--- src/rtl/mem_arbiter.sv ---
// mem_arbiter
//   Two-port arbiter/sequencer in front of a single memory interface.
//   Port 0 is instruction fetch, port 1 is load/store. One requester is granted
//   at a time; its we/addr/wdata are latched at grant and presented to memory
//   until mem_mfc arrives (or the access times out). Completion is reported with
//   a one-cycle ack pulse, plus err on timeout. All outputs are registered.
//
// Parameters
//   TIMEOUT    cycles spent in ACCESS without mem_mfc before aborting (>= 1)
//   FIXED_PRIO 0 = round-robin on ties, 1 = port 0 always wins ties
//
// Ports
//   clk, rst             clock (posedge) and asynchronous active-high reset
//   req[1:0], we[1:0]    per-port request level and write enable
//   addr[63:0]           packed addresses, port p = addr[32p+:32]
//   wdata[63:0]          packed write data, port p = wdata[32p+:32]
//   ack[1:0], err[1:0]   one-cycle completion / error pulses
//   rdata[31:0]          data of the last completed read, valid with ack
//   busy                 high whenever the sequencer is not idle
//   mem_read, mem_write  memory strobes (never both high)
//   mem_addr, mem_wdata  memory address / write data, held during the access
//   mem_rdata, mem_mfc   memory read data and function-complete level

module mem_arbiter #(
  parameter int unsigned TIMEOUT    = 255,
  parameter bit          FIXED_PRIO = 1'b0
) (
  input  logic        clk,
  input  logic        rst,
  input  logic [1:0]  req,
  input  logic [1:0]  we,
  input  logic [63:0] addr,
  input  logic [63:0] wdata,
  output logic [1:0]  ack,
  output logic [1:0]  err,
  output logic [31:0] rdata,
  output logic        busy,
  output logic        mem_read,
  output logic        mem_write,
  output logic [31:0] mem_addr,
  output logic [31:0] mem_wdata,
  input  logic [31:0] mem_rdata,
  input  logic        mem_mfc
);

  // Counter only needs to reach TIMEOUT-1.
  localparam int unsigned    CW       = (TIMEOUT < 2) ? 1 : $clog2(TIMEOUT);
  localparam logic [CW-1:0]  CNT_LAST = CW'(TIMEOUT - 1);

  typedef enum logic [1:0] {
    ST_IDLE    = 2'd0,
    ST_ACCESS  = 2'd1,
    ST_RELEASE = 2'd2
  } state_t;

  state_t         state_r, state_s;
  logic [CW-1:0]  cnt_r, cnt_s;
  logic           last_grant_r, last_grant_s;
  logic           win_r, win_s;
  logic           pick_s;
  logic [1:0]     ack_r, ack_s;
  logic [1:0]     err_r, err_s;
  logic [31:0]    rdata_r, rdata_s;
  logic           busy_r, busy_s;
  logic           mem_read_r, mem_read_s;
  logic           mem_write_r, mem_write_s;
  logic [31:0]    mem_addr_r, mem_addr_s;
  logic [31:0]    mem_wdata_r, mem_wdata_s;

  // Arbitration: single requester wins outright; ties go by policy.
  always_comb begin
    pick_s = 1'b0;
    case (req)
      2'b01: pick_s = 1'b0;
      2'b10: pick_s = 1'b1;
      2'b11: begin
        if (FIXED_PRIO) begin
          pick_s = 1'b0;
        end else begin
          pick_s = ~last_grant_r;
        end
      end
      default: pick_s = 1'b0;
    endcase
  end

  // Next-state and next-output logic for the sequencer.
  always_comb begin
    state_s      = state_r;
    cnt_s        = cnt_r;
    last_grant_s = last_grant_r;
    win_s        = win_r;
    ack_s        = 2'b00;
    err_s        = 2'b00;
    rdata_s      = rdata_r;
    mem_read_s   = mem_read_r;
    mem_write_s  = mem_write_r;
    mem_addr_s   = mem_addr_r;
    mem_wdata_s  = mem_wdata_r;

    case (state_r)
      ST_IDLE: begin
        if (|req) begin
          win_s        = pick_s;
          last_grant_s = pick_s;
          mem_read_s   = ~we[pick_s];
          mem_write_s  = we[pick_s];
          mem_addr_s   = pick_s ? addr[63:32]  : addr[31:0];
          mem_wdata_s  = pick_s ? wdata[63:32] : wdata[31:0];
          cnt_s        = {CW{1'b0}};
          state_s      = ST_ACCESS;
        end else begin
          mem_read_s  = 1'b0;
          mem_write_s = 1'b0;
        end
      end

      ST_ACCESS: begin
        // mfc is checked first so it wins on the timeout cycle.
        if (mem_mfc) begin
          ack_s = win_r ? 2'b10 : 2'b01;
          if (mem_read_r) begin
            rdata_s = mem_rdata;
          end else begin
            rdata_s = rdata_r;
          end
          mem_read_s  = 1'b0;
          mem_write_s = 1'b0;
          cnt_s       = {CW{1'b0}};
          state_s     = ST_RELEASE;
        end else if (cnt_r == CNT_LAST) begin
          ack_s       = win_r ? 2'b10 : 2'b01;
          err_s       = win_r ? 2'b10 : 2'b01;
          mem_read_s  = 1'b0;
          mem_write_s = 1'b0;
          cnt_s       = {CW{1'b0}};
          state_s     = ST_RELEASE;
        end else begin
          cnt_s = cnt_r + CW'(1);
        end
      end

      ST_RELEASE: begin
        // Wait for mfc to fall so the next access never sees a stale completion.
        mem_read_s  = 1'b0;
        mem_write_s = 1'b0;
        if (!mem_mfc) begin
          state_s = ST_IDLE;
        end else begin
          state_s = ST_RELEASE;
        end
      end

      default: begin
        mem_read_s  = 1'b0;
        mem_write_s = 1'b0;
        cnt_s       = {CW{1'b0}};
        state_s     = ST_IDLE;
      end
    endcase

    busy_s = (state_s != ST_IDLE);
  end

  // State and output registers; reset drops strobes without waiting for clk.
  always_ff @(posedge clk or posedge rst) begin
    if (rst) begin
      state_r      <= ST_IDLE;
      cnt_r        <= {CW{1'b0}};
      last_grant_r <= 1'b1;
      win_r        <= 1'b0;
      ack_r        <= 2'b00;
      err_r        <= 2'b00;
      rdata_r      <= 32'h0000_0000;
      busy_r       <= 1'b0;
      mem_read_r   <= 1'b0;
      mem_write_r  <= 1'b0;
      mem_addr_r   <= 32'h0000_0000;
      mem_wdata_r  <= 32'h0000_0000;
    end else begin
      state_r      <= state_s;
      cnt_r        <= cnt_s;
      last_grant_r <= last_grant_s;
      win_r        <= win_s;
      ack_r        <= ack_s;
      err_r        <= err_s;
      rdata_r      <= rdata_s;
      busy_r       <= busy_s;
      mem_read_r   <= mem_read_s;
      mem_write_r  <= mem_write_s;
      mem_addr_r   <= mem_addr_s;
      mem_wdata_r  <= mem_wdata_s;
    end
  end

  assign ack       = ack_r;
  assign err       = err_r;
  assign rdata     = rdata_r;
  assign busy      = busy_r;
  assign mem_read  = mem_read_r;
  assign mem_write = mem_write_r;
  assign mem_addr  = mem_addr_r;
  assign mem_wdata = mem_wdata_r;

endmodule

--- config.mk ---
export PLATFORM = asap7
export DESIGN_NAME = mem_arbiter
export DESIGN_NICKNAME = d
export VERILOG_FILES = /design/src/rtl/mem_arbiter.sv
export SDC_FILE = /design/constraint.sdc
export NUM_CORES = 1
export LEC_CHECK = 0
export BUFFER_PORTS_ARGS = -buffer_cell BUFx2_ASAP7_75t_R
export CORE_MARGIN = 1
export CORE_UTILIZATION = 33
export CORNER = BC
export DETAILED_ROUTE_END_ITERATION = 10
export GPL_ROUTABILITY_DRIVEN = 1
export PLACE_DENSITY = 0.69
export SYNTH_ARGS = -nofsm -noshare
export SYNTH_HDL_FRONTEND = slang
export SYNTH_SLANG_ARGS = --single-unit
--- constraint.sdc ---
# times in ps, capacitances in fF
create_clock -name clk -period 440 [get_ports clk]
set_input_delay 88 -clock clk [delete_from_list [all_inputs] [get_ports clk]]
set_output_delay 88 -clock clk [all_outputs]
set_load 5 [all_outputs]
Word level (Yosys, flattened, before mapping). Cells that the tools add are included.

$add $sub $neg: 1. Magnitude comparators: 1. Eq/ne operators: 7. Multiplexer cells: 26. Bitwise logic cells: 3. Reductions and logical operators: 6.

Operators with widths (number): 32-bit 2-to-1 mux (2); 8-bit 2-to-1 mux (3); 8-bit one-hot mux with 3 select lines (1); 2-bit 2-to-1 mux (10); 8-bit by 1-bit adder with 8-bit output (second input constant) (1); 8-bit equality test (second input constant) (1); 2-bit equality test (second input constant) (3); 1-bit 2-to-1 mux (6); 1-bit one-hot mux with 2 select lines (3); 2-bit one-hot mux with 3 select lines (1); 2-bit AND reduction (2); 3-bit inequality test (second input constant) (1); 1-bit NOT (3); 3-bit AND reduction (1); 2-bit by 1-bit equality test with 1-bit output (second input constant) (1); 2-bit logical NOT (1); 1-bit by 2-bit less-than comparator with 1-bit output (second input constant) (1); 2-bit inequality test (second input constant) (1); 2-bit nonzero test (1); 2-bit OR reduction (1).

Register bits: 115. Input port bits: 167. Output and inout bits: 103. Logic and storage cells: 56.

Logic depth before layout (Yosys ltp).
Word-level depth: 7. Mapped depth: 6. Gate-level depth less buffers: 4.

Worst setup path after synthesis. OpenSTA, ideal clock, no wires.

Path kind: input -> register. From: input mem_mfc. To: register rdata_r[10], in the netlist rdata[10]. Setup time: 14.7 ps. Arrival: 204.5 ps. Data required time: 425.3 ps. Slack: 220.8 ps. Cell stages on the path: 6. Path buffers: 2. Cells stage by stage: INVx1 OR4x1 BUFx2 BUFx2 NAND2x1 OA21x2.

Word-level cells in the longest chain between the ends: 1.

RTL lines: from (decl) (RTL line 43) `input logic mem_mfc`; 3-bit AND reduction (no source line); to (signal assigned) (RTL line 187) `rdata_r <= rdata_s;`; to (decl) (RTL line 63) `logic [31:0] rdata_r, rdata_s;`.

Every way passes these cells. A chain may end at the register's enable or synchronous reset.

Final worst setup path.
From: register state_r[1]. To: register mem_wdata_r[15], in the netlist mem_wdata[15].

Word-level cells in the longest chain between the ends: 2.

RTL lines: from (decl) (RTL line 56) `state_t state_r, state_s;`; from (signal assigned) (RTL line 181) `state_r <= state_s;`; 2-bit logical NOT (RTL line 101) `case (state_r)`; 2-bit AND reduction (no source line); to (signal assigned) (RTL line 192) `mem_wdata_r <= mem_wdata_s;`; to (decl) (RTL line 68) `logic [31:0] mem_wdata_r, mem_wdata_s;`.

Every way passes these cells.

==> results.json <==
{
  "start_util": 0.3354,
  "ant_nets": 0,
  "cp_max_fo": 49,
  "drive_gt1_frac": 0.4829,
  "cts_buffers": 17,
  "ys_seq_elements": 115,
  "power.internal_w": 0.001548,
  "n_antenna_cell": 0,
  "drt-initial-drc-count": 137,
  "syn2layout_area_growth_pct": 34.91,
  "hp-class": "input port to flip-flop",
  "cts_tree": "done",
  "ys_types": 24,
  "yosys_warnings": 1,
  "worstSetupStartpointType": "flip-flop",
  "nets": 1180,
  "fmax_mhz": 3844,
  "tightest_slew_ps": 212.6,
  "fp.dieH_um": 18.41,
  "rr_endpoint": "mem_wdata[15]",
  "grt_pass1_vias": 7000,
  "htreeDepth": 4,
  "core_area_um2": 265.1,
  "fin_worst_skew_ps": 4.851,
  "cts.repair.resized": 0,
  "crit_required_ps": 486,
  "ys_seq_area_frac": 0.4903,
  "track_usage": 0.08242,
  "dp.final_hpwl_um": 1705,
  "comb_power_share": 0.495,
  "cts_sinks": 115,
  "crit_arrival_ps": 306,
  "route.detailed.drc": 0,
  "ir_worst_vdd_mv": 6.932,
  "yosysMostFrequentCell": "DFFASRHQNx1",
  "drv_slew": 0,
  "drt_pass1_iterations": 4,
  "ios": 270,
  "synth_flop_cell": "DFFASRHQNx1",
  "hold_buffers": 0,
  "num_vias": 7381,
  "worstSetupPathType": "flip-flop to flip-flop",
  "grt_pass1_wl_um": 3594,
  "slew_headroom": 0.3357,
  "clkPwrFrac": 0.192,
  "synthArstFlopShare": 1.000,
  "avgSynthCellArea_um2": 0.1368,
  "syn_area_um2": 88.91,
  "wl_um": 2334,
  "grt_start_max_net_pins": 67,
  "syn_inst": 650,
  "hold_viol": 0,
  "port-buffer-count": 269,
  "worst_setup_path_end_kind": "flip-flop",
  "min_to": "rdata[0]",
  "vias_per_cell": 6.446,
  "die_w_um": 18.41,
  "synthTopCellsByCount": "115 x DFFASRHQNx1, 112 x INVx1, 98 x NAND2x1",
  "clkSlewWorstSetupHoldPaths_ps": 11,
  "grt_remaining_overflow": 0,
  "p_sw_frac": 0.3976,
  "gp_congestion": 0.5771,
  "clk_latency_ps": 62,
  "fin_cells": 1145,
  "dieArea_um2": 339.1,
  "setup_viol": 0,
  "fin_tns_setup_ps": 0,
  "cts.path.max_buffers": 2,
  "synth_top_cell_area_share": 0.4903,
  "seq_power_share": 0.313,
  "fin_crit_sh": 0.5912,
  "cap_violations": 0,
  "powerDensity_nw_per_um2": 21420,
  "place_inst": 1114,
  "rows": 60,
  "whs_path_depth": 2,
  "root_buffer": "BUFx4",
  "min_from": "mem_rdata[0]",
  "rrSetupSlack_ps": 180,
  "reg2reg_depth": 5,
  "synth_area_leaders": "DFFASRHQNx1 49%, OA21x2 11%, NAND2x1 9.6%",
  "r2r-start": "state_r[1]",
  "p_sw_w": 0.001021,
  "route.detailed.wl_per_inst_um": 2.038,
  "finalCriticalPeriod_ps": 260.1,
  "synth_area_leader_cell": "DFFASRHQNx1",
  "post-cts-setup-buffers": 0,
  "rsz0062_at_grt": "false",
  "leakage_nw": 59.65,
  "outcome": "complete, no violations"
}
## sequential cells by signal (all words and copies together), names as in the netlist
signal	flops
mem_addr	32
mem_wdata	32
rdata	32
cnt_r	8
ack	2
err	2
state_r	2
busy	1
last_grant_r	1
mem_read	1
mem_write	1
win_r	1
## how the worst max path moves through the flow
stage / from / to / slack [ps]
2_1_floorplan: rst / last_grant_r / 52
3_3_place_gp: req[1] / mem_addr[25] / 169
3_5_place_dp: req[1] / mem_wdata[15] / 164
4_1_cts: state_r[1] / mem_wdata[15] / 201
5_1_grt: state_r[1] / mem_wdata[15] / 176
6_report: state_r[1] / mem_wdata[15] / 180
## routing by layer
metal  track usage  vias up  wire, um  share of wire
M4         0.03057      214       220          0.094
M6               0        6         0              0
M1               -     2746         -              -
M3          0.1540      504      1049           0.45
M7               0        -         0              0
M2          0.1717     3903       804           0.34
M5         0.05407        8       259           0.11
## cell usage in the layout (no fill, tap or decap)
| cell type | n |
|---|---|
| OR2x4 | 1 |
| TIEHIx1 | 115 |
| XOR2x2 | 2 |
| AO21x1 | 69 |
| INVx4 | 4 |
| BUFx8 | 2 |
| BUFx12 | 5 |
| INVx3 | 1 |
| BUFx4 | 1 |
| OA21x2 | 96 |
| NOR2x1 | 1 |
| INVx1 | 111 |
| BUFx10 | 16 |
| OA211x2 | 68 |
| BUFx6f | 3 |
| OAI21x1 | 9 |
| DFFASRHQNx1 | 115 |
| BUFx3 | 9 |
| OR5x1 | 1 |
| AND3x1 | 5 |
| AOI21x1 | 1 |
| OR3x4 | 1 |
| OR4x2 | 4 |
| OAI22x1 | 1 |
| OR2x2 | 3 |
| AND2x2 | 6 |
| AO32x2 | 1 |
| OR3x1 | 3 |
| BUFx2 | 271 |
| NAND2x1 | 98 |
| AO32x1 | 1 |
| INVx2 | 1 |
## metrics by stage
stage	setup slack [ps]	instance area, um2	hold slack (ps)	util	power [W]
after floorplan	52.13	93.90	39.38	-	0.001792
after global placement	168.7	114.5	43.43	0.4320	0.002078
after detailed placement	163.6	114.5	42.62	0.4320	0.002087
after CTS	201.0	120.0	39.84	0.4525	0.002583
after global routing	176.1	120.0	37.07	0.4525	0.002653
final	179.9	120.0	40.67	0.4525	0.002569
## cell families after synthesis
family,synth area share
other,0.0004920
XOR/XNOR,0.003608
flip-flops,0.4903
AO/OA/AOI/OAI,0.2848
buffers and inverters,0.09774
AND/OR/NAND/NOR,0.1230
## critical path, cell delays in order, from the launching register on
cell and delay (ps):
DFFASRHQNx1 55, OAI21x1 25, OR2x4 48, BUFx3 49, NAND2x1 15, OA21x2 17
## power groups by stage
stage | Sequential [W] | Combinational, W | Clock [W]
floorplan | 0.000802 | 0.000991 | 0
global placement | 0.000813 | 0.00127 | 0
finish | 0.000805 | 0.00127 | 0.000493
global route | 0.000817 | 0.00132 | 0.000513
CTS | 0.000806 | 0.00128 | 0.000499
detailed placement | 0.000813 | 0.00127 | 0
## final cells by class
| class | instances | area, um2 |
|---|---|---|
| fill | 1405 | 145.1 |
| multi-input combinational | 371 | 36.63 |
| clock buffer | 26 | 5.030 |
| timing repair buffer | 281 | 20.83 |
| inverter | 112 | 4.913 |
| tie | 115 | 5.030 |
| tap | 120 | 3.499 |
| sequential | 115 | 43.59 |
| clock inverter | 5 | 0.4228 |
Note: power is estimated with default switching activity, not from simulation.
